This run uses the ASAP7 PDK with modified .lib files. The gates' delay, capacitance and power values were changed, so the results differ from those of the original ASAP7. The other PDK files (.lef, .gds, wire RC) are unchanged.

$ cat src/rtl/trigger_sequencer.sv
// trigger_sequencer: ordered multi-stage mask/value trigger with per-stage post-match delay.
// Optional build macro TRIG_EDGE_EN adds per-stage rise/fall edge qualifiers on the sampled word.
module trigger_sequencer #(
  parameter  int SAMPLE_WIDTH = 8,
  parameter  int NUM_STAGES   = 4,
  parameter  int DELAY_WIDTH  = 16,
  localparam int SELW         = (NUM_STAGES > 1) ? $clog2(NUM_STAGES) : 1
) (
  input  logic                    clock,
  input  logic                    reset_n,
  input  logic                    load_stage,
  input  logic [SELW-1:0]         stage_sel,
  input  logic [SAMPLE_WIDTH-1:0] cfg_mask,
  input  logic [SAMPLE_WIDTH-1:0] cfg_value,
  input  logic [DELAY_WIDTH-1:0]  cfg_delay,
  input  logic                    cfg_last,
  input  logic [SAMPLE_WIDTH-1:0] cfg_rise,
  input  logic [SAMPLE_WIDTH-1:0] cfg_fall,
  input  logic                    arm,
  input  logic                    valid,
  input  logic [SAMPLE_WIDTH-1:0] dataIn,
  output logic                    run,
  output logic                    armed,
  output logic [SELW-1:0]         stage_idx
);
  typedef enum logic [1:0] {IDLE = 2'd0, ARMED = 2'd1, DELAY = 2'd2, FIRED = 2'd3} state_t;

  localparam logic [SELW-1:0]         LAST_IDX  = SELW'(NUM_STAGES - 1);
  localparam logic [SELW-1:0]         IDX_ZERO  = {SELW{1'b0}};
  localparam logic [DELAY_WIDTH-1:0]  CNT_ZERO  = {DELAY_WIDTH{1'b0}};
  localparam logic [SAMPLE_WIDTH-1:0] WORD_ZERO = {SAMPLE_WIDTH{1'b0}};

  function automatic logic level_match(input logic [SAMPLE_WIDTH-1:0] d,
                                       input logic [SAMPLE_WIDTH-1:0] v,
                                       input logic [SAMPLE_WIDTH-1:0] m);
    return ((d ^ v) & m) == WORD_ZERO;
  endfunction

  state_t                  state_r, state_s;
  logic [DELAY_WIDTH-1:0]  cnt_r, cnt_s, cnt_inc_s;
  logic [SELW-1:0]         stage_idx_r, idx_s;
  logic                    run_r, armed_r;
  logic                    cfg_wr_s, match_s, advance_s;

  logic [SAMPLE_WIDTH-1:0] mask_r  [NUM_STAGES];
  logic [SAMPLE_WIDTH-1:0] value_r [NUM_STAGES];
  logic [DELAY_WIDTH-1:0]  delay_r [NUM_STAGES];
  logic [NUM_STAGES-1:0]   last_r;

  assign cfg_wr_s  = load_stage && (state_r == IDLE) && (32'(stage_sel) < NUM_STAGES);
  assign cnt_inc_s = cnt_r + DELAY_WIDTH'(1'b1);

  // Stage configuration storage; only writable while idle.
  always_ff @(posedge clock or negedge reset_n) begin
    if (!reset_n) begin
      for (int i = 0; i < NUM_STAGES; i++) begin
        mask_r[i]  <= WORD_ZERO;
        value_r[i] <= WORD_ZERO;
        delay_r[i] <= CNT_ZERO;
      end
      last_r <= {NUM_STAGES{1'b0}};
    end else if (cfg_wr_s) begin
      mask_r[stage_sel]  <= cfg_mask;
      value_r[stage_sel] <= cfg_value;
      delay_r[stage_sel] <= cfg_delay;
      last_r[stage_sel]  <= cfg_last;
    end
  end

`ifdef TRIG_EDGE_EN
  logic [SAMPLE_WIDTH-1:0] rise_r [NUM_STAGES];
  logic [SAMPLE_WIDTH-1:0] fall_r [NUM_STAGES];
  logic [SAMPLE_WIDTH-1:0] prev_r;

  // Edge qualifiers per stage plus the previous valid sample (tracked even while idle).
  always_ff @(posedge clock or negedge reset_n) begin
    if (!reset_n) begin
      for (int i = 0; i < NUM_STAGES; i++) begin
        rise_r[i] <= WORD_ZERO;
        fall_r[i] <= WORD_ZERO;
      end
      prev_r <= WORD_ZERO;
    end else begin
      if (cfg_wr_s) begin
        rise_r[stage_sel] <= cfg_rise;
        fall_r[stage_sel] <= cfg_fall;
      end
      if (valid) begin
        prev_r <= dataIn;
      end
    end
  end

  // Current-stage compare: level plus required rising/falling bits.
  always_comb begin
    match_s = valid
           && level_match(dataIn, value_r[stage_idx_r], mask_r[stage_idx_r])
           && ((~prev_r & dataIn & rise_r[stage_idx_r]) == rise_r[stage_idx_r])
           && ((prev_r & ~dataIn & fall_r[stage_idx_r]) == fall_r[stage_idx_r]);
  end
`else
  logic unused_edge_s;
  assign unused_edge_s = ^{cfg_rise, cfg_fall};

  // Current-stage compare: level only.
  always_comb begin
    match_s = valid && level_match(dataIn, value_r[stage_idx_r], mask_r[stage_idx_r]);
  end
`endif

  // Next-state logic; arm low overrides everything, one stage advance per sample.
  always_comb begin
    state_s   = state_r;
    idx_s     = stage_idx_r;
    cnt_s     = cnt_r;
    advance_s = 1'b0;
    if (!arm) begin
      state_s = IDLE;
      idx_s   = IDX_ZERO;
      cnt_s   = CNT_ZERO;
    end else begin
      case (state_r)
        IDLE: begin
          state_s = ARMED;
          idx_s   = IDX_ZERO;
          cnt_s   = CNT_ZERO;
        end
        ARMED: begin
          if (match_s) begin
            if (delay_r[stage_idx_r] == CNT_ZERO) begin
              advance_s = 1'b1;
            end else begin
              cnt_s   = CNT_ZERO;
              state_s = DELAY;
            end
          end else begin
            state_s = ARMED;
          end
        end
        DELAY: begin
          if (valid) begin
            if (cnt_inc_s == delay_r[stage_idx_r]) begin
              advance_s = 1'b1;
            end else begin
              cnt_s = cnt_inc_s;
            end
          end else begin
            state_s = DELAY;
          end
        end
        FIRED: begin
          state_s = FIRED;
        end
        default: begin
          state_s = IDLE;
          idx_s   = IDX_ZERO;
          cnt_s   = CNT_ZERO;
        end
      endcase
      if (advance_s) begin
        cnt_s = CNT_ZERO;
        if (last_r[stage_idx_r] || (stage_idx_r == LAST_IDX)) begin
          state_s = FIRED;
        end else begin
          idx_s   = stage_idx_r + SELW'(1'b1);
          state_s = ARMED;
        end
      end else begin
        cnt_s = cnt_s;
      end
    end
  end

  // State, counter and registered outputs.
  always_ff @(posedge clock or negedge reset_n) begin
    if (!reset_n) begin
      state_r     <= IDLE;
      cnt_r       <= CNT_ZERO;
      stage_idx_r <= IDX_ZERO;
      run_r       <= 1'b0;
      armed_r     <= 1'b0;
    end else begin
      state_r     <= state_s;
      cnt_r       <= cnt_s;
      stage_idx_r <= idx_s;
      run_r       <= (state_s == FIRED);
      armed_r     <= (state_s == ARMED) || (state_s == DELAY);
    end
  end

  assign run       = run_r;
  assign armed     = armed_r;
  assign stage_idx = stage_idx_r;

endmodule

$ cat config.mk
export PLATFORM = asap7
export DESIGN_NAME = trigger_sequencer
export DESIGN_NICKNAME = d
export VERILOG_FILES = /design/src/rtl/trigger_sequencer.sv
export SDC_FILE = /design/constraint.sdc
export NUM_CORES = 1
export LEC_CHECK = 0
export ABC_AREA = 1
export BUFFER_PORTS_ARGS = -buffer_cell BUFx2_ASAP7_75t_R
export CORE_ASPECT_RATIO = 0.5
export CORE_UTILIZATION = 35
export CORNER = TC
export DETAILED_ROUTE_END_ITERATION = 8
export SLEW_MARGIN = 20
export SYNTH_ARGS = -nofsm -noshare
export SYNTH_HDL_FRONTEND = slang
export SYNTH_SLANG_ARGS = --single-unit
export TC_NLDM_LIB_FILES = /design/modified/asap7sc7p5t_AO_RVT_TT_nldm_211120.lib /design/modified/asap7sc7p5t_INVBUF_RVT_TT_nldm_220122.lib /design/modified/asap7sc7p5t_OA_RVT_TT_nldm_211120.lib /design/modified/asap7sc7p5t_SIMPLE_RVT_TT_nldm_211120.lib /design/modified/asap7sc7p5t_SEQ_RVT_TT_nldm_220123.lib
$ cat constraint.sdc
# times in ps, capacitances in fF
create_clock -name clock -period 390 [get_ports clock]
set_input_delay 58.5 -clock clock [delete_from_list [all_inputs] [get_ports clock]]
set_output_delay 58.5 -clock clock [all_outputs]
set_load 10 [all_outputs]
$ cat asap7_excerpts/config.mk
# Excerpt of asap7/config.mk
# The design's config.mk overrides what is set with ?=.
export DONT_USE_CELLS          = *x1p*_ASAP7* *xp*_ASAP7*
export DONT_USE_CELLS          += SDF* ICG*
export IO_PLACER_H             ?= M4
export IO_PLACER_V             ?= M5
export PLACE_DENSITY ?= 0.60
export MIN_ROUTING_LAYER       ?= M2
export MIN_CLK_ROUTING_LAYER   ?= M4
export MAX_ROUTING_LAYER       ?= M7
$ cat asap7_excerpts/tech.lef
# Excerpt of asap7/lef/asap7_tech_1x_201209.lef
LAYER M1
  TYPE ROUTING ;
  DIRECTION VERTICAL ;
  PITCH 0.036 ;
  WIDTH 0.018 ;
END M1
LAYER M2
  TYPE ROUTING ;
  DIRECTION HORIZONTAL ;
  WIDTH 0.018 ;
  PITCH 0.045 0.036 ;
END M2
LAYER M3
  TYPE ROUTING ;
  DIRECTION VERTICAL ;
  PITCH 0.036 ;
  WIDTH 0.018 ;
END M3
LAYER M4
  TYPE ROUTING ;
  DIRECTION HORIZONTAL ;
  PITCH 0.048 ;
  WIDTH 0.024 ;
END M4
LAYER M5
  TYPE ROUTING ;
  DIRECTION VERTICAL ;
  PITCH 0.048 ;
  WIDTH 0.024 ;
END M5
LAYER M6
  TYPE ROUTING ;
  DIRECTION HORIZONTAL ;
  PITCH 0.064 ;
  WIDTH 0.032 ;
END M6
LAYER M7
  TYPE ROUTING ;
  DIRECTION VERTICAL ;
  PITCH 0.064 ;
  WIDTH 0.032 ;
  TYPE ROUTING ;
  DIRECTION VERTICAL ;
END M7
# Excerpt of asap7/lef/asap7sc7p5t_28_R_1x_220121a.lef
SITE asap7sc7p5t
  CLASS CORE ;
  SIZE 0.054 BY 0.270 ;
END asap7sc7p5t
$ cat asap7_excerpts/setRC.tcl
# Excerpt of asap7/setRC.tcl
# Resistance in kohm and capacitance in fF, per um of wire. Final timing uses extracted values instead.
set_layer_rc -layer M2 -resistance 4.62311E-02 -capacitance 1.84542E-01
set_layer_rc -layer M3 -resistance 3.63251E-02 -capacitance 1.53955E-01
set_layer_rc -layer M4 -resistance 2.03083E-02 -capacitance 1.89434E-01
set_layer_rc -layer M5 -resistance 1.93005E-02 -capacitance 1.71593E-01
set_layer_rc -layer M6 -resistance 1.18619E-02 -capacitance 1.76146E-01
set_layer_rc -layer M7 -resistance 1.25311E-02 -capacitance 1.47030E-01
set_wire_rc -signal -resistance 3.23151E-02 -capacitance 1.73323E-01
set_wire_rc -clock -resistance 5.13971E-02 -capacitance 1.44549E-01
$ cat asap7_excerpts/modified/cells.lib
/* modified .lib: these are not the original PDK's values */
/* An excerpt, not the whole library; the values are the modified ones that the flow read. Cells:
   for some kinds of gate, the type with the most total area after synthesis of run 1. Some cells of
   the worst setup path after layout of run 1 are included. Some of that path's arcs have their
   delay table, with only the index points near the path's slews and loads. Further tables are
   examples, with their first few index points only. All files have the units and conditions of the
   first. Everything else is left out. */
/* /design/modified/asap7sc7p5t_AO_RVT_TT_nldm_211120.lib (modified) */
library (asap7sc7p5t_AO_RVT_TT_nldm_211120) {
  delay_model : table_lookup;
  capacitive_load_unit (1,ff);
  leakage_power_unit : "1pW";
  time_unit : "1ps";
  voltage_unit : "1V";
  nom_voltage : 0.7;
  lu_table_template (delay_template_7x7_x1) {
    variable_1 : input_net_transition;
    variable_2 : total_output_net_capacitance;
  }
  power_lut_template (power_template_7x7_x1) {
    variable_1 : input_transition_time;
    variable_2 : total_output_net_capacitance;
  }
  cell (AOI21x1_ASAP7_75t_R) {
    area : 0.11664;
    leakage_power () {
      value : 73.6362;
    }
    pin (Y) {
      direction : output;
      function : "(!A1 * !B) + (!A2 * !B)";
      timing () {
        related_pin : "A2";
        timing_sense : negative_unate;
        timing_type : combinational;
        cell_rise (delay_template_7x7_x1) {
          index_1 ("10, 20");
          index_2 ("0.72, 1.44, 2.88");
          values ( \
            "6.97482, 8.69322, 12.058", \
            "8.46978, 10.3018, 13.6903" \
          );
        }
      }
      internal_power () {
        related_pin : "B";
        when : "(!A1 * !A2)";
        rise_power (power_template_7x7_x1) {
          index_1 ("5, 10, 20");
          index_2 ("0.36, 0.72, 1.44");
          values ( \
            "0.25112, 0.255028, 0.259796", \
            "0.245433, 0.250293, 0.254689", \
            "0.245174, 0.245113, 0.246639" \
          );
        }
      }
    }
    pin (A1) {
      direction : input;
      capacitance : 0.845515;
    }
    pin (A2) {
      direction : input;
      capacitance : 0.7321;
    }
    pin (B) {
      direction : input;
      capacitance : 0.862121;
    }
  }
}
/* /design/modified/asap7sc7p5t_INVBUF_RVT_TT_nldm_220122.lib (modified) */
library (asap7sc7p5t_INVBUF_RVT_TT_nldm_211120) {
  lu_table_template (delay_template_7x7_x1) {
    variable_1 : input_net_transition;
    variable_2 : total_output_net_capacitance;
  }
  cell (BUFx10_ASAP7_75t_R) {
    area : 0.20412;
    pin (Y) {
      direction : output;
      function : "A";
      timing () {
        related_pin : "A";
        timing_sense : positive_unate;
        timing_type : combinational;
        cell_rise (delay_template_7x7_x1) {
          index_1 ("10, 20, 40, 80");
          index_2 ("46.08, 92.16");
          values ( \
            "22.3356, 33.0681", \
            "24.2911, 35.0208", \
            "27.8076, 38.5307", \
            "32.9004, 43.6351" \
          );
        }
      }
    }
    pin (A) {
      direction : input;
      capacitance : 1.21901;
    }
  }
  cell (BUFx2_ASAP7_75t_R) {
    area : 0.0729;
    leakage_power () {
      value : 84.5841;
    }
    pin (Y) {
      direction : output;
      function : "A";
    }
    pin (A) {
      direction : input;
      capacitance : 0.539622;
    }
  }
  cell (INVx1_ASAP7_75t_R) {
    area : 0.04374;
    leakage_power () {
      value : 19.4403;
    }
    pin (Y) {
      direction : output;
      function : "!A";
      timing () {
        related_pin : "A";
        timing_sense : negative_unate;
        timing_type : combinational;
        cell_fall (delay_template_7x7_x1) {
          index_1 ("40, 80, 160");
          index_2 ("0.72, 1.44");
          values ( \
            "7.69602, 10.3371", \
            "10.0674, 13.7564", \
            "13.0607, 18.1186" \
          );
        }
      }
    }
    pin (A) {
      direction : input;
      capacitance : 0.526939;
    }
  }
}
/* /design/modified/asap7sc7p5t_OA_RVT_TT_nldm_211120.lib (modified) */
library (asap7sc7p5t_OA_RVT_TT_nldm_211120) {
  lu_table_template (delay_template_7x7_x1) {
    variable_1 : input_net_transition;
    variable_2 : total_output_net_capacitance;
  }
  cell (OA21x2_ASAP7_75t_R) {
    area : 0.10206;
    leakage_power () {
      value : 128.032;
    }
    pin (Y) {
      direction : output;
      function : "(A1 * B) + (A2 * B)";
      timing () {
        related_pin : "A1";
        timing_sense : positive_unate;
        timing_type : combinational;
        cell_rise (delay_template_7x7_x1) {
          index_1 ("5, 10, 20");
          index_2 ("1.44, 2.88, 5.76");
          values ( \
            "17.0383, 20.0173, 25.1878", \
            "18.2668, 21.2438, 26.4079", \
            "20.9408, 23.8726, 29.0458" \
          );
        }
      }
    }
    pin (A1) {
      direction : input;
      capacitance : 0.460388;
    }
    pin (A2) {
      direction : input;
      capacitance : 0.48546;
    }
    pin (B) {
      direction : input;
      capacitance : 0.475303;
    }
  }
}
/* /design/modified/asap7sc7p5t_SIMPLE_RVT_TT_nldm_211120.lib (modified) */
library (asap7sc7p5t_SIMPLE_RVT_TT_nldm_211120) {
  lu_table_template (delay_template_7x7_x1) {
    variable_1 : input_net_transition;
    variable_2 : total_output_net_capacitance;
  }
  power_lut_template (power_template_7x7_x1) {
    variable_1 : input_transition_time;
    variable_2 : total_output_net_capacitance;
  }
  cell (AND2x2_ASAP7_75t_R) {
    area : 0.08748;
    leakage_power () {
      value : 101.854;
    }
    pin (Y) {
      direction : output;
      function : "(A * B)";
      timing () {
        related_pin : "B";
        timing_sense : positive_unate;
        timing_type : combinational;
        cell_rise (delay_template_7x7_x1) {
          index_1 ("20, 40, 80");
          index_2 ("11.52, 23.04");
          values ( \
            "32.9111, 49.4371", \
            "36.6648, 53.1958", \
            "41.6763, 58.2865" \
          );
        }
      }
    }
    pin (A) {
      direction : input;
      capacitance : 0.536492;
    }
    pin (B) {
      direction : input;
      capacitance : 0.584217;
    }
  }
  cell (NAND2x1_ASAP7_75t_R) {
    area : 0.08748;
    leakage_power () {
      value : 38.3189;
    }
    pin (Y) {
      direction : output;
      function : "(!A) + (!B)";
      timing () {
        related_pin : "B";
        timing_sense : negative_unate;
        timing_type : combinational;
        cell_rise (delay_template_7x7_x1) {
          index_1 ("40, 80, 160");
          index_2 ("0.72, 1.44, 2.88");
          values ( \
            "15.465, 19.5857, 26.001", \
            "21.0128, 26.706, 35.3968", \
            "29.1417, 36.7935, 48.7395" \
          );
        }
      }
      internal_power () {
        related_pin : "B";
        rise_power (power_template_7x7_x1) {
          index_1 ("5, 10, 20");
          index_2 ("0.72, 1.44, 2.88");
          values ( \
            "0.174506, 0.181447, 0.18707", \
            "0.16764, 0.173079, 0.17937", \
            "0.160849, 0.164987, 0.171256" \
          );
        }
      }
    }
    pin (A) {
      direction : input;
      capacitance : 0.910968;
    }
    pin (B) {
      direction : input;
      capacitance : 0.911105;
    }
  }
  cell (NOR2x1_ASAP7_75t_R) {
    area : 0.08748;
    leakage_power () {
      value : 45.1345;
    }
    pin (Y) {
      direction : output;
      function : "(!A * !B)";
    }
    pin (A) {
      direction : input;
      capacitance : 0.971319;
    }
    pin (B) {
      direction : input;
      capacitance : 0.986665;
    }
  }
  cell (NOR3x1_ASAP7_75t_R) {
    area : 0.16038;
    pin (Y) {
      direction : output;
      function : "(!A * !B * !C)";
      timing () {
        related_pin : "A";
        timing_sense : negative_unate;
        timing_type : combinational;
        cell_rise (delay_template_7x7_x1) {
          index_1 ("5, 10, 20");
          index_2 ("2.88, 5.76, 11.52");
          values ( \
            "15.6206, 25.5589, 45.2965", \
            "16.8268, 26.7655, 46.5297", \
            "19.3342, 29.338, 49.0709" \
          );
        }
      }
    }
    pin (A) {
      direction : input;
      capacitance : 1.27636;
    }
    pin (B) {
      direction : input;
      capacitance : 1.23986;
    }
    pin (C) {
      direction : input;
      capacitance : 1.19814;
    }
  }
  cell (OR5x1_ASAP7_75t_R) {
    area : 0.11664;
    leakage_power () {
      value : 29.1924;
    }
    pin (Y) {
      direction : output;
      function : "(A) + (B) + (C) + (D) + (E)";
      timing () {
        related_pin : "A";
        timing_sense : positive_unate;
        timing_type : combinational;
        cell_rise (delay_template_7x7_x1) {
          index_1 ("5, 10, 20");
          index_2 ("0.72, 1.44, 2.88");
          values ( \
            "16.7067, 19.9758, 25.9796", \
            "18.4556, 21.6988, 27.685", \
            "21.7983, 25.0173, 30.9815" \
          );
        }
      }
    }
    pin (A) {
      direction : input;
      capacitance : 0.547661;
    }
    pin (B) {
      direction : input;
      capacitance : 0.497847;
    }
    pin (C) {
      direction : input;
      capacitance : 0.496086;
    }
    pin (D) {
      direction : input;
      capacitance : 0.496754;
    }
    pin (E) {
      direction : input;
      capacitance : 0.536301;
    }
  }
  cell (TIEHIx1_ASAP7_75t_R) {
    area : 0.04374;
    leakage_power () {
      value : 0.534868;
    }
    pin (H) {
      direction : output;
      function : "1";
    }
  }
  cell (XOR2x1_ASAP7_75t_R) {
    area : 0.17496;
    leakage_power () {
      value : 176.374;
    }
    pin (Y) {
      direction : output;
      function : "(A * !B) + (!A * B)";
      timing () {
        related_pin : "A";
        timing_sense : positive_unate;
        timing_type : combinational;
        when : "!B";
        cell_rise (delay_template_7x7_x1) {
          index_1 ("5, 10, 20");
          index_2 ("0.72, 1.44");
          values ( \
            "13.4078, 15.867", \
            "14.7415, 17.1525", \
            "17.249, 19.6359" \
          );
        }
      }
    }
    pin (A) {
      direction : input;
      capacitance : 1.62533;
    }
    pin (B) {
      direction : input;
      capacitance : 1.62916;
    }
  }
}
/* /design/modified/asap7sc7p5t_SEQ_RVT_TT_nldm_220123.lib (modified) */
library (asap7sc7p5t_SEQ_RVT_TT_nldm_220123) {
  lu_table_template (delay_template_7x7) {
    variable_1 : input_net_transition;
    variable_2 : total_output_net_capacitance;
  }
  power_lut_template (passive_power_template_7x1) {
    variable_1 : input_transition_time;
  }
  cell (DFFASRHQNx1_ASAP7_75t_R) {
    area : 0.37908;
    leakage_power () {
      value : 222.187;
    }
    pin (QN) {
      direction : output;
      function : "IQN";
      timing () {
        related_pin : "CLK";
        timing_sense : non_unate;
        timing_type : rising_edge;
        cell_rise (delay_template_7x7) {
          index_1 ("5, 10");
          index_2 ("0.72, 1.44");
          values ( \
            "51.286, 56.4726", \
            "53.0107, 58.1956" \
          );
        }
      }
    }
    pin (CLK) {
      direction : input;
      capacitance : 0.374948;
      internal_power () {
        when : "(!D * !RESETN * !SETN * !QN)";
        rise_power (passive_power_template_7x1) {
          index_1 ("5, 10, 20");
          values ( \
            "0.299056, 0.295801, 0.290335" \
          );
        }
      }
    }
    pin (D) {
      direction : input;
      capacitance : 0.45496;
    }
    pin (RESETN) {
      direction : input;
      capacitance : 0.59923;
    }
    pin (SETN) {
      direction : input;
      capacitance : 0.874355;
    }
    ff (IQN,IQNN) {
      clear : "!SETN";
      clocked_on : "CLK";
      next_state : "!D";
      preset : "!RESETN";
    }
  }
}
The following results are with the modified .lib, not the original.
Yosys cells after proc, flatten, opt, wreduce, memory -nomap -nowiden
Cells that the tools add are included.
- bits of input ports: 64
- bits in writable memories: 0
- output and inout bits: 4
- bits in registers: 154
- bits in latches: 0
- memories: 0
- bits in read-only memories: 0
- bitwise logic cells: 4
- add/sub/neg operators: 2
- shifts and indexed selects: 0
- $mul: 0
- muxes and demuxes: 45
- equal/unequal tests: 13
- reduce and logical (&&, ||, !) cells: 10
- div/mod/pow operators: 0
- order comparisons: 6
- operator list (operator ; count):
    16-bit 2-to-1 mux ; 9
    32-bit bitwise mux ; 2
    64-bit bitwise mux ; 1
    16-bit one-hot mux with 3 select lines ; 1
    8-bit 2-to-1 mux ; 5
    16-bit binary-select mux with 2-bit select ; 1
    8-bit binary-select mux with 2-bit select ; 2
    16-bit demux with 2-bit select ; 1
    2-bit 2-to-1 mux ; 10
    16-bit by 1-bit adder with 16-bit output, second input constant ; 1
    8-bit demux with 2-bit select ; 1
    16-bit equality test ; 1
    16-bit logical NOT ; 1
    4-bit != test, second input constant ; 4
    2-bit equality test, second input constant ; 5
    8-bit AND ; 1
    8-bit logical NOT ; 1
    2-bit one-hot mux with 4 select lines ; 1
    8-bit bitwise XOR ; 1
    1-bit 2-to-1 mux ; 7
    3-bit >= comparator, second input constant ; 2
    2-bit by 3-bit less-than comparator with 1-bit output, second input constant ; 2
    2-bit NOT with 3-bit output ; 2
    5-bit by 1-bit != test with 1-bit output, second input constant ; 1
    other kinds (12) ; 17

Depth between registers and ports, before layout
Gate-level depths: netlist of run 1.
- word-level depth: 15
- mapped depth: 16
- mapped depth without buffers: 14

Worst setup path after synthesis of run 1
OpenSTA, ideal clock, no wires.
- path type: register -> register
- start point: register cnt_r[1]
- end point: register cnt_r[5]
- stages on the path, launching flop included: 11
- data arrival time: 272.2 ps
- clock period less this slack: 290.5 ps
- path slack: 99.5 ps
- buffers on the path: 1
- cells stage by stage: DFFASRHQNx1 -> NOR2x2 -> NAND2x2 -> NOR2x2 -> NAND2x2 -> XOR2x1 -> XOR2x1 -> AOI211x1 -> AOI211x1 -> BUFx6f -> AO31x2
- longest elaborated chain between the ends: 8
- elaborated cells between the ends (all ways): 17
- ends and longest elaborated chain (item ; RTL line ; text):
    from (decl) ; 40 ; logic [DELAY_WIDTH-1:0] cnt_r, cnt_s, cnt_inc_s;
    from (signal assigned) ; 184 ; cnt_r <= cnt_s;
    16-bit by 1-bit adder with 16-bit output * ; 51 ; assign cnt_inc_s = cnt_r + DELAY_WIDTH'(1'b1);
    16-bit equality test ; 142 ; if (cnt_inc_s == delay_r[stage_idx_r]) begin
    1-bit 2-to-1 mux ; 142 ;
    1-bit 2-to-1 mux ; 141 ; if (valid) begin
    1-bit one-hot mux with 2 select lines ; 122 ; case (state_r)
    1-bit 2-to-1 mux ; 117 ; if (!arm) begin
    5-bit by 1-bit != test with 1-bit output (no line) (tied with other cells) ; - ;
    5-bit AND reduction (no line) or 16-bit 2-to-1 mux (tied branches) ; - ;
Every way passes the cells marked *; elsewhere a longest branch is shown, timed or not. The select of a mux whose other input is x is not followed.
A chain may end at the register's enable or synchronous reset.

Final worst setup path of run 1
- start point: register stage_idx_r[0], in the netlist stage_idx[0]
- end point: register cnt_r[0]
- longest elaborated chain between the ends: 13
- elaborated cells between the ends (all ways): 30
- ends and longest elaborated chain (item ; RTL line ; text):
    from (decl) ; 41 ; logic [SELW-1:0] stage_idx_r, idx_s;
    from (signal assigned) ; 185 ; stage_idx_r <= idx_s;
    2-bit NOT with 3-bit output (implied by the code) * ; 107, 130, 142 ;
    8-bit binary-select mux with 2-bit select ; 107 ; match_s = valid && level_match(dataIn, value_r[stage_idx_r], mask_r[stage_idx_r]);
    8-bit 2-to-1 mux (implied by the code) (2 in a row) ; 107 ;
    8-bit bitwise XOR ; 36 ; return ((d ^ v) & m) == WORD_ZERO;
    8-bit AND ; 36 ;
    8-bit logical NOT ; 36 ;
    1-bit logical AND ; 107 ;
    1-bit 2-to-1 mux ; 129 ; if (match_s) begin
    1-bit one-hot mux with 2 select lines ; 122 ;
    1-bit 2-to-1 mux ; 117 ;
    5-bit by 1-bit != test with 1-bit output (no line) (tied with other cells) ; - ;
    5-bit AND reduction (no line) or 16-bit 2-to-1 mux (tied branches) ; - ;
Marks and branches as above.

Cells and area after synthesis of run 1, for the excerpt's cell types
- cells by type (cell ; count ; total area (sq um)):
    DFFASRHQNx1 ; 153 ; 57.999
    AOI21x1 ; 143 ; 16.680
    NAND2x1 ; 144 ; 12.597
    NOR2x1 ; 128 ; 11.197
    BUFx2 ; 139 ; 10.133
    INVx1 ; 176 ; 7.698
    OA21x2 ; 45 ; 4.593
    AND2x2 ; 17 ; 1.487
    NOR3x1 ; 3 ; 0.481
    XOR2x1 ; 2 ; 0.350
    OR5x1 ; 2 ; 0.233
    TIEHIx1 ; 1 ; 0.044
    other types (20) ; 232 ; 28.300
    all cells ; 1185 ; 151.792

Cell delays on the worst setup path of the routed design of run 1
Loads are pin plus wire capacitance. Wire resistance can move a delay away from a plain table lookup.
- path type: register -> register
- clock arrival at the launching flip-flop: 40.6 ps
- arcs (cell ; timing arc ; edge in and out ; wire delay to the input (ps) ; input transition (ps) ; load capacitance (fF) ; cell delay (ps) ; output arrival (ps)):
    DFFASRHQNx1 ; CLK to QN ; rise to rise ; 0.0 ; 7.1 ; 1.37 ; 56.7 ; 97.2
    BUFx10 ; A to Y ; rise to rise ; 0.1 ; 25.5 ; 49.22 ; 18.0 ; 115.3
    INVx3 ; A to Y ; rise to fall ; 16.8 ; 59.7 ; 31.78 ; 29.7 ; 161.8
    NAND2x1 ; B to Y ; fall to rise ; 7.7 ; 56.4 ; 1.82 ; 24.4 ; 193.8
    NAND2x1 ; B to Y ; rise to fall ; 0.2 ; 27.2 ; 0.91 ; 10.4 ; 204.5
    AOI21x1 ; A2 to Y ; fall to rise ; 0.1 ; 11.8 ; 0.95 ; 7.8 ; 212.4
    NOR2x1 ; A to Y ; rise to fall ; 0.0 ; 9.4 ; 1.35 ; 10.7 ; 223.2
    AOI21x1 ; A2 to Y ; fall to rise ; 0.3 ; 12.7 ; 0.95 ; 7.9 ; 231.3
    NAND2x1 ; B to Y ; rise to fall ; 0.1 ; 10.4 ; 1.38 ; 8.8 ; 240.3
    NOR3x1 ; A to Y ; fall to rise ; 0.1 ; 10.9 ; 5.71 ; 25.4 ; 265.8
    INVx1 ; A to Y ; rise to fall ; 3.2 ; 52.7 ; 1.40 ; 11.2 ; 280.2
    NAND3x1 ; A to Y ; fall to rise ; 0.1 ; 12.6 ; 0.74 ; 10.7 ; 291.0
    BUFx3 ; A to Y ; rise to rise ; 0.1 ; 20.5 ; 14.25 ; 18.4 ; 309.4
    AND2x2 ; B to Y ; rise to rise ; 3.9 ; 30.7 ; 16.03 ; 39.4 ; 352.7
    AOI21x1 ; A1 to Y ; rise to fall ; 2.1 ; 59.1 ; 0.99 ; 11.8 ; 366.6
    AOI21x1 ; B to Y ; fall to rise ; 0.1 ; 12.9 ; 0.50 ; 7.0 ; 373.7
- data arrival time: 373.7 ps
- required time: 409.7 ps
- path slack: 36.0 ps

The following results are with the modified .lib, not the original.
==> results of run 1 <==
-- final cells by class --
type                    instances  area (sq um)  area share, %
multi-input cells             703          74.7           45.4
flip-flops and latches        153          58.0           35.2
inverters                     178          7.83           4.76
tie cells                     153          6.69           4.07
clock buffers                  20          5.95           3.61
repair buffers                 70          5.85           3.55
well taps                     136          3.97           2.41
clock inverters                12          1.60          0.975
-- cell families after synthesis --
group | after synthesis | synth area share [%]
AO/OA/AOI/OAI | 372 | 29.1
buffers and inverters | 328 | 12.6
AND/OR/NAND/NOR | 326 | 19.5
flip-flops | 153 | 38.2
XOR/XNOR | 5 | 0.547
other | 1 | 0.0288
-- per-layer routing --
metal  up-vias  wire (um)  track usage (%)
M2        5613       1190             16.1
M3         358       1480             14.5
M7           -          0                0
M1        3749          -                -
M4          74        167             1.54
M5           0         77             1.69
M6           0          0                0
-- flip-flops by register name (all words and copies together), names as in the netlist --
| register | count |
|---|---|
| state_r | 2 |
| last_r | 3 |
| cnt_r | 16 |
| mask_r | 32 |
| armed | 1 |
| value_r | 32 |
| stage_idx | 2 |
| delay_r | 64 |
| run | 1 |
-- power groups by stage --
| stage | sequential [uW] | combinational, uW | clock, uW |
|---|---|---|---|
| 2_1_floorplan | 606 | 343 | 0 |
| 3_3_place_gp | 611 | 313 | 0 |
| 3_5_place_dp | 612 | 317 | 0 |
| 4_1_cts | 608 | 319 | 662 |
| 5_1_grt | 612 | 340 | 679 |
| 6_report | 607 | 318 | 654 |
-- cells in the final DEF (no fill, tap or decap) --
cell type	instances
INVx1	177
DFFASRHQNx1	153
TIEHIx1	153
NAND2x1	144
AOI21x1	143
NOR2x1	128
AO21x1	98
BUFx2	51
OA21x2	45
AOI22x1	34
AND2x2	17
BUFx16f	17
AND3x1	16
AOI211x1	15
AO31x2	15
OAI21x1	13
BUFx3	12
AOI221x1	8
BUFx6f	7
NAND3x1	5
NOR2x2	5
INVx3	3
NAND2x2	3
NOR3x1	3
INVx5	3
XOR2x1	2
XOR2x2	2
AND4x1	2
OR5x1	2
BUFx8	2
CKINVDCx6p67	2
INVx6	2
INVx4	2
INVx2	1
OR2x2	1
XNOR2x2	1
OA211x2	1
BUFx10	1
-- worst max path at each step --
stage | slack, ps | depth (start not counted) | start | end
5_1_grt | 17 | 15 | stage_idx[0] | cnt_r[0]
4_1_cts | 53 | 15 | stage_idx[0] | cnt_r[0]
3_3_place_gp | 57 | 15 | stage_idx[0] | cnt_r[0]
2_1_floorplan | 99 | 10 | cnt_r[1] | cnt_r[5]
3_5_place_dp | 55 | 15 | stage_idx[0] | cnt_r[0]
6_report | 36 | 15 | stage_idx[0] | cnt_r[0]
-- Yosys cell counts (all sizes together) --
cell type and instances:
AND2 17, AND3 16, AND4 2, AO21 98
AO31 15, AOI21 143, AOI211 15, AOI22 34
AOI221 8, BUF 150, DFFASRHQN 153, INV 178
NAND2 147, NAND3 5, NOR2 133, NOR3 3
OA21 45, OA211 1, OAI21 13, OR2 1
OR5 2, TIEHI 1, XNOR2 1, XOR2 4
-- critical path, stage by stage, from the launching register on --
cell and delay, ps:
DFFASRHQNx1 57, BUFx10 18, INVx3 30, NAND2x1 24, NAND2x1 10, AOI21x1 8, NOR2x1 11, AOI21x1 8
NAND2x1 9, NOR3x1 25, INVx1 11, NAND3x1 11, BUFx3 18, AND2x2 39, AOI21x1 12, AOI21x1 7
-- through the flow --
step | utilization, % | power [uW] | std cells
2_1_floorplan | - | 949 | 1337
3_5_place_dp | 36.7 | 929 | 1393
3_3_place_gp | 36.7 | 924 | 1393
5_1_grt | 38.4 | 1630 | 1425
4_1_cts | 38.4 | 1590 | 1425
6_report | 38.4 | 1580 | 1425
==> key figures, run 1 <==
Power
  • Pleak: ~0.068 uW
  • Net Sw Frac: 27.1%
  • VDD IR max: 4760 uV
  • Cell-internal power: around 1200 uW
  • Pwr dens: 9600 nW/um^2
  • Clock group share of total power: between 40 and 50%
  • Flop pwr share: a little under 40%
  • Net Switching: about 430 uW
  • Comb power frac: 20.1%

Timing
  • Relative slew margins: 31.8%
  • Max frequency: between 2 and 3 GHz
  • Period utilization: roughly nine tenths
  • Hold Slack: 13.4 ps
  • Slew @ Worst Pin: about 220 ps
  • Setup ws final: 36.0 ps
  • RSZ-0062 raised after global routing: no
  • Setup TNS: 0 ps
  • Pins over their slew limit: 0
  • Skew final: between 9 and 10 ps
  • Final Hold Fails: 0
  • Finish-stage setup viols: 0
  • Minimum clock period after layout: around 350 ps

Worst setup path
  • RR Endpoint: cnt_r[0]
  • R2R cell count: 15
  • Startpoint Class: flop
  • CP max FO: 48
  • R2R Setup Slk: 36 ps
  • Worst EP arrival: 374 ps
  • WS Path Type: reg -> reg
  • Worst setup EP type: flop
  • Worst path required time: slightly above 400 ps
  • R2r startpoint: stage_idx[0]

Finish
  • Layout net count: about 1300
  • Design area: about 160 sq um
  • P&R area growth vs syn: 8.41%
  • Proportion of layout cells with a drive suffix above 1: around 15%
  • Fillers: 2066
  • Inserted Diodes: 0

Die
  • Full die area: 526 sq um
  • Die Span X: 31.5 um
  • Placement Rows: 54
  • Die height: 16.7 um
  • Io pins: 68
  • Initial Utilization: between 30 and 40%
  • Core footprint: approximately 430 sq um

Placement
  • Buffers on Ports: 51
  • Final HPWL DP: approximately 2000 um
  • Worst slack, placed: approximately 55 ps
  • GP Congestion: 0.567
  • Area of placed instances: roughly 160 sq um

Clock network
  • Worst-skew pair later-pin latency: 47 ps
  • Hold buffer count at cts: 0
  • PostCTS Resize Cnt: 0
  • CTS tree: done
  • # clock sinks: around 150
  • CTS Buf Count: 17
  • Post-CTS Setup Bufs: 0
  • CTS Root Cell: BUFx8
  • Reg clk slew, reported paths: 7 ps
  • Number of H-tree levels: 4
  • CTS max path bufs: 2

Detailed routing
  • Post-route DRC: 0
  • Antenna viol nets, final: 0
  • Per-cell routed wire length: around 2 um
  • Iter 0 DRT Violations: 210
  • Vias per Instance: slightly below 7
  • TritonRoute pass-1 iters: 4
  • Total routed wirelength: roughly 2900 um
  • DR vias: roughly 9800

Status
  • Status: complete, no violations

Synthesis
  • Seq/Total Area, Yosys: between 30% and 40%
  • Post-Synthesis Cells: roughly 1200
  • Area contributors post-synth: DFFASRHQNx1 (38%), AOI21x1 (11%), NAND2x1 (8.3%), NOR2x1 (7.4%), BUFx2 (6.7%)
  • Library cells used by synthesis: 32
  • Share of the synthesized area in the top cell type: between 30% and 40%
  • Synthesized flop and latch total: 153
  • Post-synth top area cell: DFFASRHQNx1
  • Avg Synthesized Cell Area: 0.128 sq um
  • Post-Syn Area: between 150 and 200 sq um
  • Yosys warning total: 1

Hold path
  • Worst min path class: in -> async

Global routing
  • First-pass GRT wire length: around 4800 um
  • GRT Resource Usage Total: between 6 and 7%
  • Gr ovfl total: 0
  • Largest net degree at the start of global routing: 134
  • Vias in the first global route: around 9400

Run
  • Maxcap violations: 0
(Power assumes the default switching activity.)
==> run 2, diff against run 1 <==
- ABC_AREA: 1 -> unset
The following results are with the modified .lib, not the original.
==> key figures, run 2 <==
Finish
  • Largest register FFs: 64 (unchanged)
  • Proportion of layout cells with a drive suffix above 1: 21.5% (was 15.0%)
  • Inserted Diodes: 0 (unchanged)
  • Biggest register: delay_r (unchanged)
  • Most frequent cells in the layout: AO21x1 (160), NOR2x1 (158), DFFASRHQNx1 (153), TIEHIx1 (153), INVx1 (75) (was INVx1 (177), DFFASRHQNx1 (153), TIEHIx1 (153))
  • P&R area growth vs syn: 7.19% (was 8.41%)
  • Largest regs: delay_r (64), mask_r (32), value_r (32) (unchanged)
  • Final cell count without fillers: 1212 (was 1425)
  • Layout net count: 1135 (was 1340)
  • Core Util, Final: 37.9% (was 38.4%)
  • Commonest non-fill, non-tap cell in the layout: AO21x1 (was INVx1)

Clock network
  • Number of H-tree levels: 4 (unchanged)
  • Hold buffer count at cts: 0 (unchanged)
  • CTS max path bufs: 2 (unchanged)
  • CTS tree: done (unchanged)
  • # clock sinks: 153 (unchanged)
  • CTS Buf Count: 17 (unchanged)
  • Worst-skew pair later-pin latency: 45 ps (was 47 ps)
  • CTS Root Cell: BUFx8 (unchanged)
  • Reg clk slew, reported paths: 7 ps (about the same)

Detailed routing
  • Vias per Instance: 7.10 (was 6.87)
  • Total routed wirelength: 2600 um (was 2920 um)
  • Antenna viol nets, final: 0 (unchanged)
  • Post-route DRC: 0 (unchanged)
  • DR vias: 8600 (was 9794)
  • Iter 0 DRT Violations: 300 (was 210)
  • Per-cell routed wire length: 2.14 um (was 2.05 um)
  • TritonRoute pass-1 iters: 4 (unchanged)

Power
  • Comb power frac: 26.1% (was 20.1%)
  • Cell-internal power: 1440 uW (was 1150 uW)
  • Pleak: 0.0629 uW (was 0.0676 uW)
  • Clock group share of total power: 33.5% (was 41.4%)
  • Net Sw Frac: 26.6% (was 27.1%)
  • Net Switching: 522 uW (was 427 uW)
  • VDD IR max: 4490 uV (was 4760 uV)
  • Pwr dens: 13500 nW/um^2 (was 9600 nW/um^2)
  • Flop pwr share: 40.5% (was 38.5%)

Worst setup path
  • Critical path cell sequence: OR4x1, OR3x1, OA31x2, OA21x2, OR4x1, OR5x1, OA211x2, AND5x1, AO21x1 (was BUFx10, INVx3, NAND2x1, NAND2x1, AOI21x1, NOR2x1, AOI21x1, NAND2x1, NOR3x1, INVx1, NAND3x1, BUFx3, AND2x2, AOI21x1, AOI21x1)
  • Startpoint Class: flop (unchanged)
  • R2R Setup Slk: 17 ps (was 36 ps)
  • RR Endpoint: cnt_r[6] (was cnt_r[0])
  • Crit-path slowest cell: DFFASRHQNx1 (unchanged)
  • Most frequent CP cell: OR4x1 (was AOI21x1)
  • Largest stage delay, worst path: 58 ps (was 57 ps)
  • WS Path Type: reg -> reg (unchanged)
  • Critical Path Start: cnt_r[2] (was stage_idx[0])
  • R2R cell count: 9 (was 15)
  • Worst EP arrival: 408 ps (was 374 ps)
  • CP max FO: 12 (was 48)
  • Worst setup EP type: flop (unchanged)
  • Worst path required time: 425 ps (was 410 ps)
  • R2r startpoint: cnt_r[2] (was stage_idx[0])

Placement
  • Final HPWL DP: 1720 um (was 1990 um)
  • Dpl cells: 1178 (was 1393)
  • Buffers on Ports: 51 (unchanged)
  • GP Congestion: 0.565 (was 0.567)

Synthesis
  • Share of the synthesized area in the top cell type: 42.9% (was 38.2%)
  • Synthesized flop and latch total: 153 (unchanged)
  • Library cells used by synthesis: 34 (was 32)
  • Simple-Gate Fraction of Synth Area: 19.5% (about the same)
  • Seq/Total Area, Yosys: 42.9% (was 38.2%)
  • Post-synth top area cell: DFFASRHQNx1 (unchanged)
  • FFs w/ async S/R, synth: 100% (unchanged)
  • Post-synth top cells: BUFx2 (191), AO21x1 (160), NOR2x1 (158), DFFASRHQNx1 (153), INVx1 (73) (was INVx1 (176), DFFASRHQNx1 (153), NAND2x1 (144), AOI21x1 (143), BUFx2 (139))
  • Post-Synthesis Cells: 1016 (was 1185)
  • Combinational family with the most area after synthesis: simple AND/OR/NAND/NOR gates (was compound AO/OA/AOI/OAI gates)
  • Yosys warning total: 1 (unchanged)
  • Area contributors post-synth: DFFASRHQNx1 (43%), AO21x1 (10%), BUFx2 (10%), NOR2x1 (10%), XNOR2x2 (5.0%) (was DFFASRHQNx1 (38%), AOI21x1 (11%), NAND2x1 (8.3%), NOR2x1 (7.4%), BUFx2 (6.7%))
  • Adder-cell area share of the yosys netlist: 0% (unchanged)
  • Count leader, synth: BUFx2 (was INVx1)
  • Compound-Gate Fraction of Synth Area: 19.1% (was 29.1%)
  • Avg Synthesized Cell Area: 0.133 sq um (was 0.128 sq um)
  • Post-Syn Area: 135 sq um (was 152 sq um)
  • Post-synth top flop: DFFASRHQNx1 (unchanged)
  • Area share of xor/xnor cells in the synthesized design: 5.34% (was 0.547%)

Timing
  • Pins over their slew limit: 0 (unchanged)
  • Final Hold Fails: 0 (unchanged)
  • Skew final: 5.64 ps (was 9.67 ps)
  • Minimum clock period after layout: 373 ps (was 354 ps)
  • Slew @ Worst Pin: 169 ps (was 218 ps)
  • Period utilization: 95.7% (was 90.8%)
  • Setup TNS: 0 ps (unchanged)
  • Finish-stage setup viols: 0 (unchanged)
  • Max frequency: 2.68 GHz (was 2.83 GHz)
  • RSZ-0062 raised after global routing: no (unchanged)
  • Hold Slack: 22.9 ps (was 13.4 ps)
  • Relative slew margins: 47.3% (was 31.8%)

Die
  • Die Span X: 29.8 um (was 31.5 um)
  • Initial Utilization: 35.4% (about the same)
  • Full die area: 474 sq um (was 526 sq um)
  • Die height: 15.9 um (was 16.7 um)
  • Core footprint: 382 sq um (was 428 sq um)
  • Io pins: 68 (unchanged)
  • Placement Rows: 51 (was 54)

Run
  • Maxcap violations: 0 (unchanged)

Global routing
  • GRT Resource Usage Total: 6.83% (was 6.95%)
  • Vias in the first global route: 8033 (was 9412)
  • First-pass GRT wire length: 4110 um (was 4760 um)
  • Largest net degree at the start of global routing: 154 (was 134)
  • Gr ovfl total: 0 (unchanged)

Hold path
  • Worst min path class: in -> async (unchanged)

Status
  • Status: complete, no violations (unchanged)
[run 2: cell count changes after synthesis, moves of 16 or more]
cell     delta
NAND2x1   -109
OR2x2      +19
OA21x2     -34
AO32x1     +16
BUFx2      +52
AOI22x1    -33
AO21x1     +62
INVx1     -103
XNOR2x2    +41
NOR2x1     +30
OA211x2    +28
AOI21x1   -136
[run 2: final cells by class]
class                      count  area, sq um
tie                          153         6.69
multi-input combinational    593         59.5
tap                          128         3.73
sequential                   153         58.0
inverter                      73         3.19
clock inverter                10        0.889
clock buffer                  22         6.24
fill                        1797          237
timing repair buffer          80         6.66
[run 2: worst max path at each step]
stage          slack [ps]  cells past startpoint         to
2_1_floorplan         0.2                     12  cnt_r[12]
3_3_place_gp           14                      9   cnt_r[6]
3_5_place_dp           13                      9   cnt_r[6]
4_1_cts                 9                      9  cnt_r[14]
5_1_grt                 7                      9  cnt_r[14]
6_report               17                      9   cnt_r[6]
[run 2: per-layer routing]
layer  vias up  track usage (%)  routed length, um
M1        3197                -                  -
M2        4889             15.5               1010
M3         436             13.9               1290
M4          78             1.97                203
M5           0             2.02                 90
M6           0                0                  0
M7           -                0                  0
[run 2: critical path, delay by kind of cell, from the launching register on]
| family | cells | cell delay, ps |
|---|---|---|
| simple gates | 5 | 200 |
| compound gates | 4 | 104 |
| flops | 1 | 58 |
[run 2: cell families after synthesis]
group / after synthesis
xor+xnor: 45
simple gates: 291
flops: 153
buf+inv: 270
compound gates: 256
other cells: 1
[run 2: power groups by stage]
stage / Clock (uW) / Combinational, uW / Sequential (uW)
6_report: 657 / 512 / 794
5_1_grt: 679 / 540 / 803
4_1_cts: 663 / 511 / 795
3_5_place_dp: 0 / 507 / 798
3_3_place_gp: 0 / 502 / 795
2_1_floorplan: 0 / 622 / 786
[run 2: stage by stage]
step	total power (uW)	cell area, sq um	setup slack, ps
after floorplan	1410	142	0.186
after detailed placement	1300	138	12.8
after CTS	1970	145	8.78
after global routing	2020	145	7.10
final	1960	145	16.8
after global placement	1300	138	14.4
[run 2: repair_timing]
item                       CTS  global route
gates resized for setup      0             0
hold endpoints to repair     0             0
setup buffers                0             1
setup endpoints to repair    0             6
==> run 3, diff against run 2 <==
- CTS_CLUSTER_DIAMETER: unset -> 8
- GPL_TIMING_DRIVEN: unset -> 0
- PLACE_DENSITY: unset -> 0.54
The following results are with the modified .lib, not the original.
==> key figures, run 3 (synthesis results as in run 2) <==
Timing
  • Relative slew margins: 61.2% (was 47.3%)
  • Final Hold Fails: 0 (unchanged)
  • Minimum clock period after layout: 388 ps (was 373 ps)
  • Slew @ Worst Pin: 124 ps (was 169 ps)
  • Finish-stage setup viols: 0 (unchanged)
  • RSZ-0062 raised after global routing: yes (was no)
  • Setup ws final: 1.54 ps (was 16.8 ps)
  • Pins over their slew limit: 0 (unchanged)
  • Setup TNS: 0 ps (unchanged)
  • Max frequency: 2.57 GHz (was 2.68 GHz)
  • Skew final: 9.93 ps (was 5.64 ps)
  • Period utilization: 99.6% (was 95.7%)

Clock network
  • # clock sinks: 153 (unchanged)
  • Reg clk slew, reported paths: 7 ps (about the same)
  • Worst-skew pair later-pin latency: 49 ps (was 45 ps)
  • Hold buffer count at cts: 0 (unchanged)
  • Number of H-tree levels: 4 (unchanged)
  • CTS Root Cell: BUFx8 (unchanged)
  • CTS Buf Count: 17 (unchanged)
  • CTS max path bufs: 2 (unchanged)
  • CTS tree: done (unchanged)

Detailed routing
  • Post-route DRC: 0 (unchanged)
  • Iter 0 DRT Violations: 216 (was 300)
  • Total routed wirelength: 3290 um (was 2600 um)
  • Per-cell routed wire length: 2.35 um (was 2.14 um)
  • DR vias: 9783 (was 8600)
  • Routed M2 length: 1340 um (was 1010 um)
  • Antenna viol nets, final: 0 (unchanged)
  • M3 wire len: 1650 um (was 1290 um)
  • TritonRoute pass-1 iters: 4 (unchanged)
  • Vias per Instance: 6.99 (was 7.10)
  • M4 wire len: 211 um (was 203 um)

Worst setup path
  • Critical Path Start: cnt_r[1] (was cnt_r[2])
  • Critical path capture point: cnt_r[14] (was cnt_r[6])
  • Worst EP arrival: 427 ps (was 408 ps)
  • Worst path required time: 428 ps (was 425 ps)
  • WS Path Type: reg -> reg (unchanged)
  • Worst setup EP type: flop (unchanged)
  • CP max FO: 5 (was 12)
  • R2R Setup Slk: 2 ps (was 17 ps)
  • R2r startpoint: cnt_r[1] (was cnt_r[2])
  • R2R cell count: 13 (was 9)
  • Startpoint Class: flop (unchanged)
  • RR Endpoint: cnt_r[14] (was cnt_r[6])

Die
  • Full die area: 474 sq um (unchanged)
  • Die height: 15.9 um (unchanged)
  • Initial Utilization: 35.4% (unchanged)
  • Die Span X: 29.8 um (unchanged)
  • Io pins: 68 (unchanged)
  • Placement Rows: 51 (unchanged)
  • Core footprint: 382 sq um (unchanged)

Run
  • Maxcap violations: 0 (unchanged)

Finish
  • Inserted Diodes: 0 (unchanged)
  • Commonest non-fill, non-tap cell in the layout: BUFx2 (was AO21x1)
  • Largest regs: delay_r (64), mask_r (32), value_r (32) (unchanged)
  • Largest register FFs: 64 (unchanged)
  • Final cell count without fillers: 1400 (was 1212)
  • P&R area growth vs syn: 17.8% (was 7.19%)
  • Biggest register: delay_r (unchanged)
  • Most frequent cells in the layout: BUFx2 (236), AO21x1 (160), NOR2x1 (158) (was AO21x1 (160), NOR2x1 (158), DFFASRHQNx1 (153), TIEHIx1 (153), INVx1 (75))
  • Layout net count: 1323 (was 1135)
  • Proportion of layout cells with a drive suffix above 1: 33.2% (was 21.5%)

Global routing
  • First-pass GRT wire length: 4910 um (was 4110 um)
  • Largest net degree at the start of global routing: 72 (was 154)
  • Vias in the first global route: 8943 (was 8033)
  • GRT Resource Usage Total: 8.47% (was 6.83%)
  • Gr ovfl total: 0 (unchanged)

Placement
  • Worst slack, placed: -27.3 ps (was 12.8 ps)
  • Final HPWL DP: 2290 um (was 1720 um)
  • GP Congestion: 0.572 (was 0.565)
  • Dpl cells: 1349 (was 1178)
  • Buffers on Ports: 51 (unchanged)

Hold path
  • Worst min path class: in -> async (unchanged)

Power
  • Total power: 2140 uW (was 1960 uW)
  • Pwr dens: 13500 nW/um^2 (about the same)
  • Pleak: 0.0735 uW (was 0.0629 uW)
  • VDD IR max: 4950 uV (was 4490 uV)

Status
  • Status: complete, no violations (unchanged)
==> run 3: critical path: stages, from the launching register on <==
cell	delay [ps]
DFFASRHQNx1	54
BUFx3	13
OR4x1	38
BUFx3	14
OR3x1	39
OA21x2	25
OA21x2	21
OR4x1	38
OR5x1	48
OA211x2	35
BUFx6f	13
AND3x1	11
AO221x1	19
BUFx3	9
==> run 3: where the power goes <==
group          internal, uW  switching, uW
Sequential              682            112
Clock                   424            202
Combinational           465            260
==> run 3: stage by stage <==
stage | instance area, sq um | hold slack (ps) | utilization [%]
2_1_floorplan | 142 | 37.3 | -
3_3_place_gp | 149 | 61.1 | 39.1
3_5_place_dp | 150 | 53.2 | 39.3
4_1_cts | 158 | 7.99 | 41.3
5_1_grt | 159 | 3.05 | 41.7
6_report | 159 | 4.33 | 41.7
==> run 3: how the worst min path moves through the flow <==
stage / start / to / cells after the start
floorplan: reset_n / armed / 0
global placement: delay_r[7] / delay_r[7] / 2
global route: reset_n / cnt_r[11] / 1
detailed placement: reset_n / cnt_r[11] / 1
CTS: reset_n / cnt_r[11] / 1
finish: reset_n / cnt_r[11] / 1
==> run 3: layer usage <==
layer / GRT usage, % / vias to the layer above / share of wire, %
M4: 1.75 / 72 / 6.4
M7: 0 / - / 0
M1: - / 3570 / -
M6: 0 / 0 / 0
M2: 19.6 / 5644 / 41
M3: 17.9 / 497 / 50
M5: 1.84 / 0 / 2.5
==> run 3: area by class of cell <==
class	instances	area (sq um)
tie	153	6.69
multi-input combinational	592	59.6
fill	1993	223
buffer	192	14.2
timing repair buffer	77	6.81
inverter	73	3.19
tap	128	3.73
clock inverter	13	1.31
sequential	153	58.0
clock buffer	19	5.63
==> run 3: timing repair <==
| action | in CTS | in global routing |
|---|---|---|
| gates resized for setup | 1 | 4 |
| endpoints found under the setup margin | 12 | 12 |
| pin swaps | 4 | 12 |
| gates cloned | 0 | 2 |
| setup buffers | 7 | 15 |
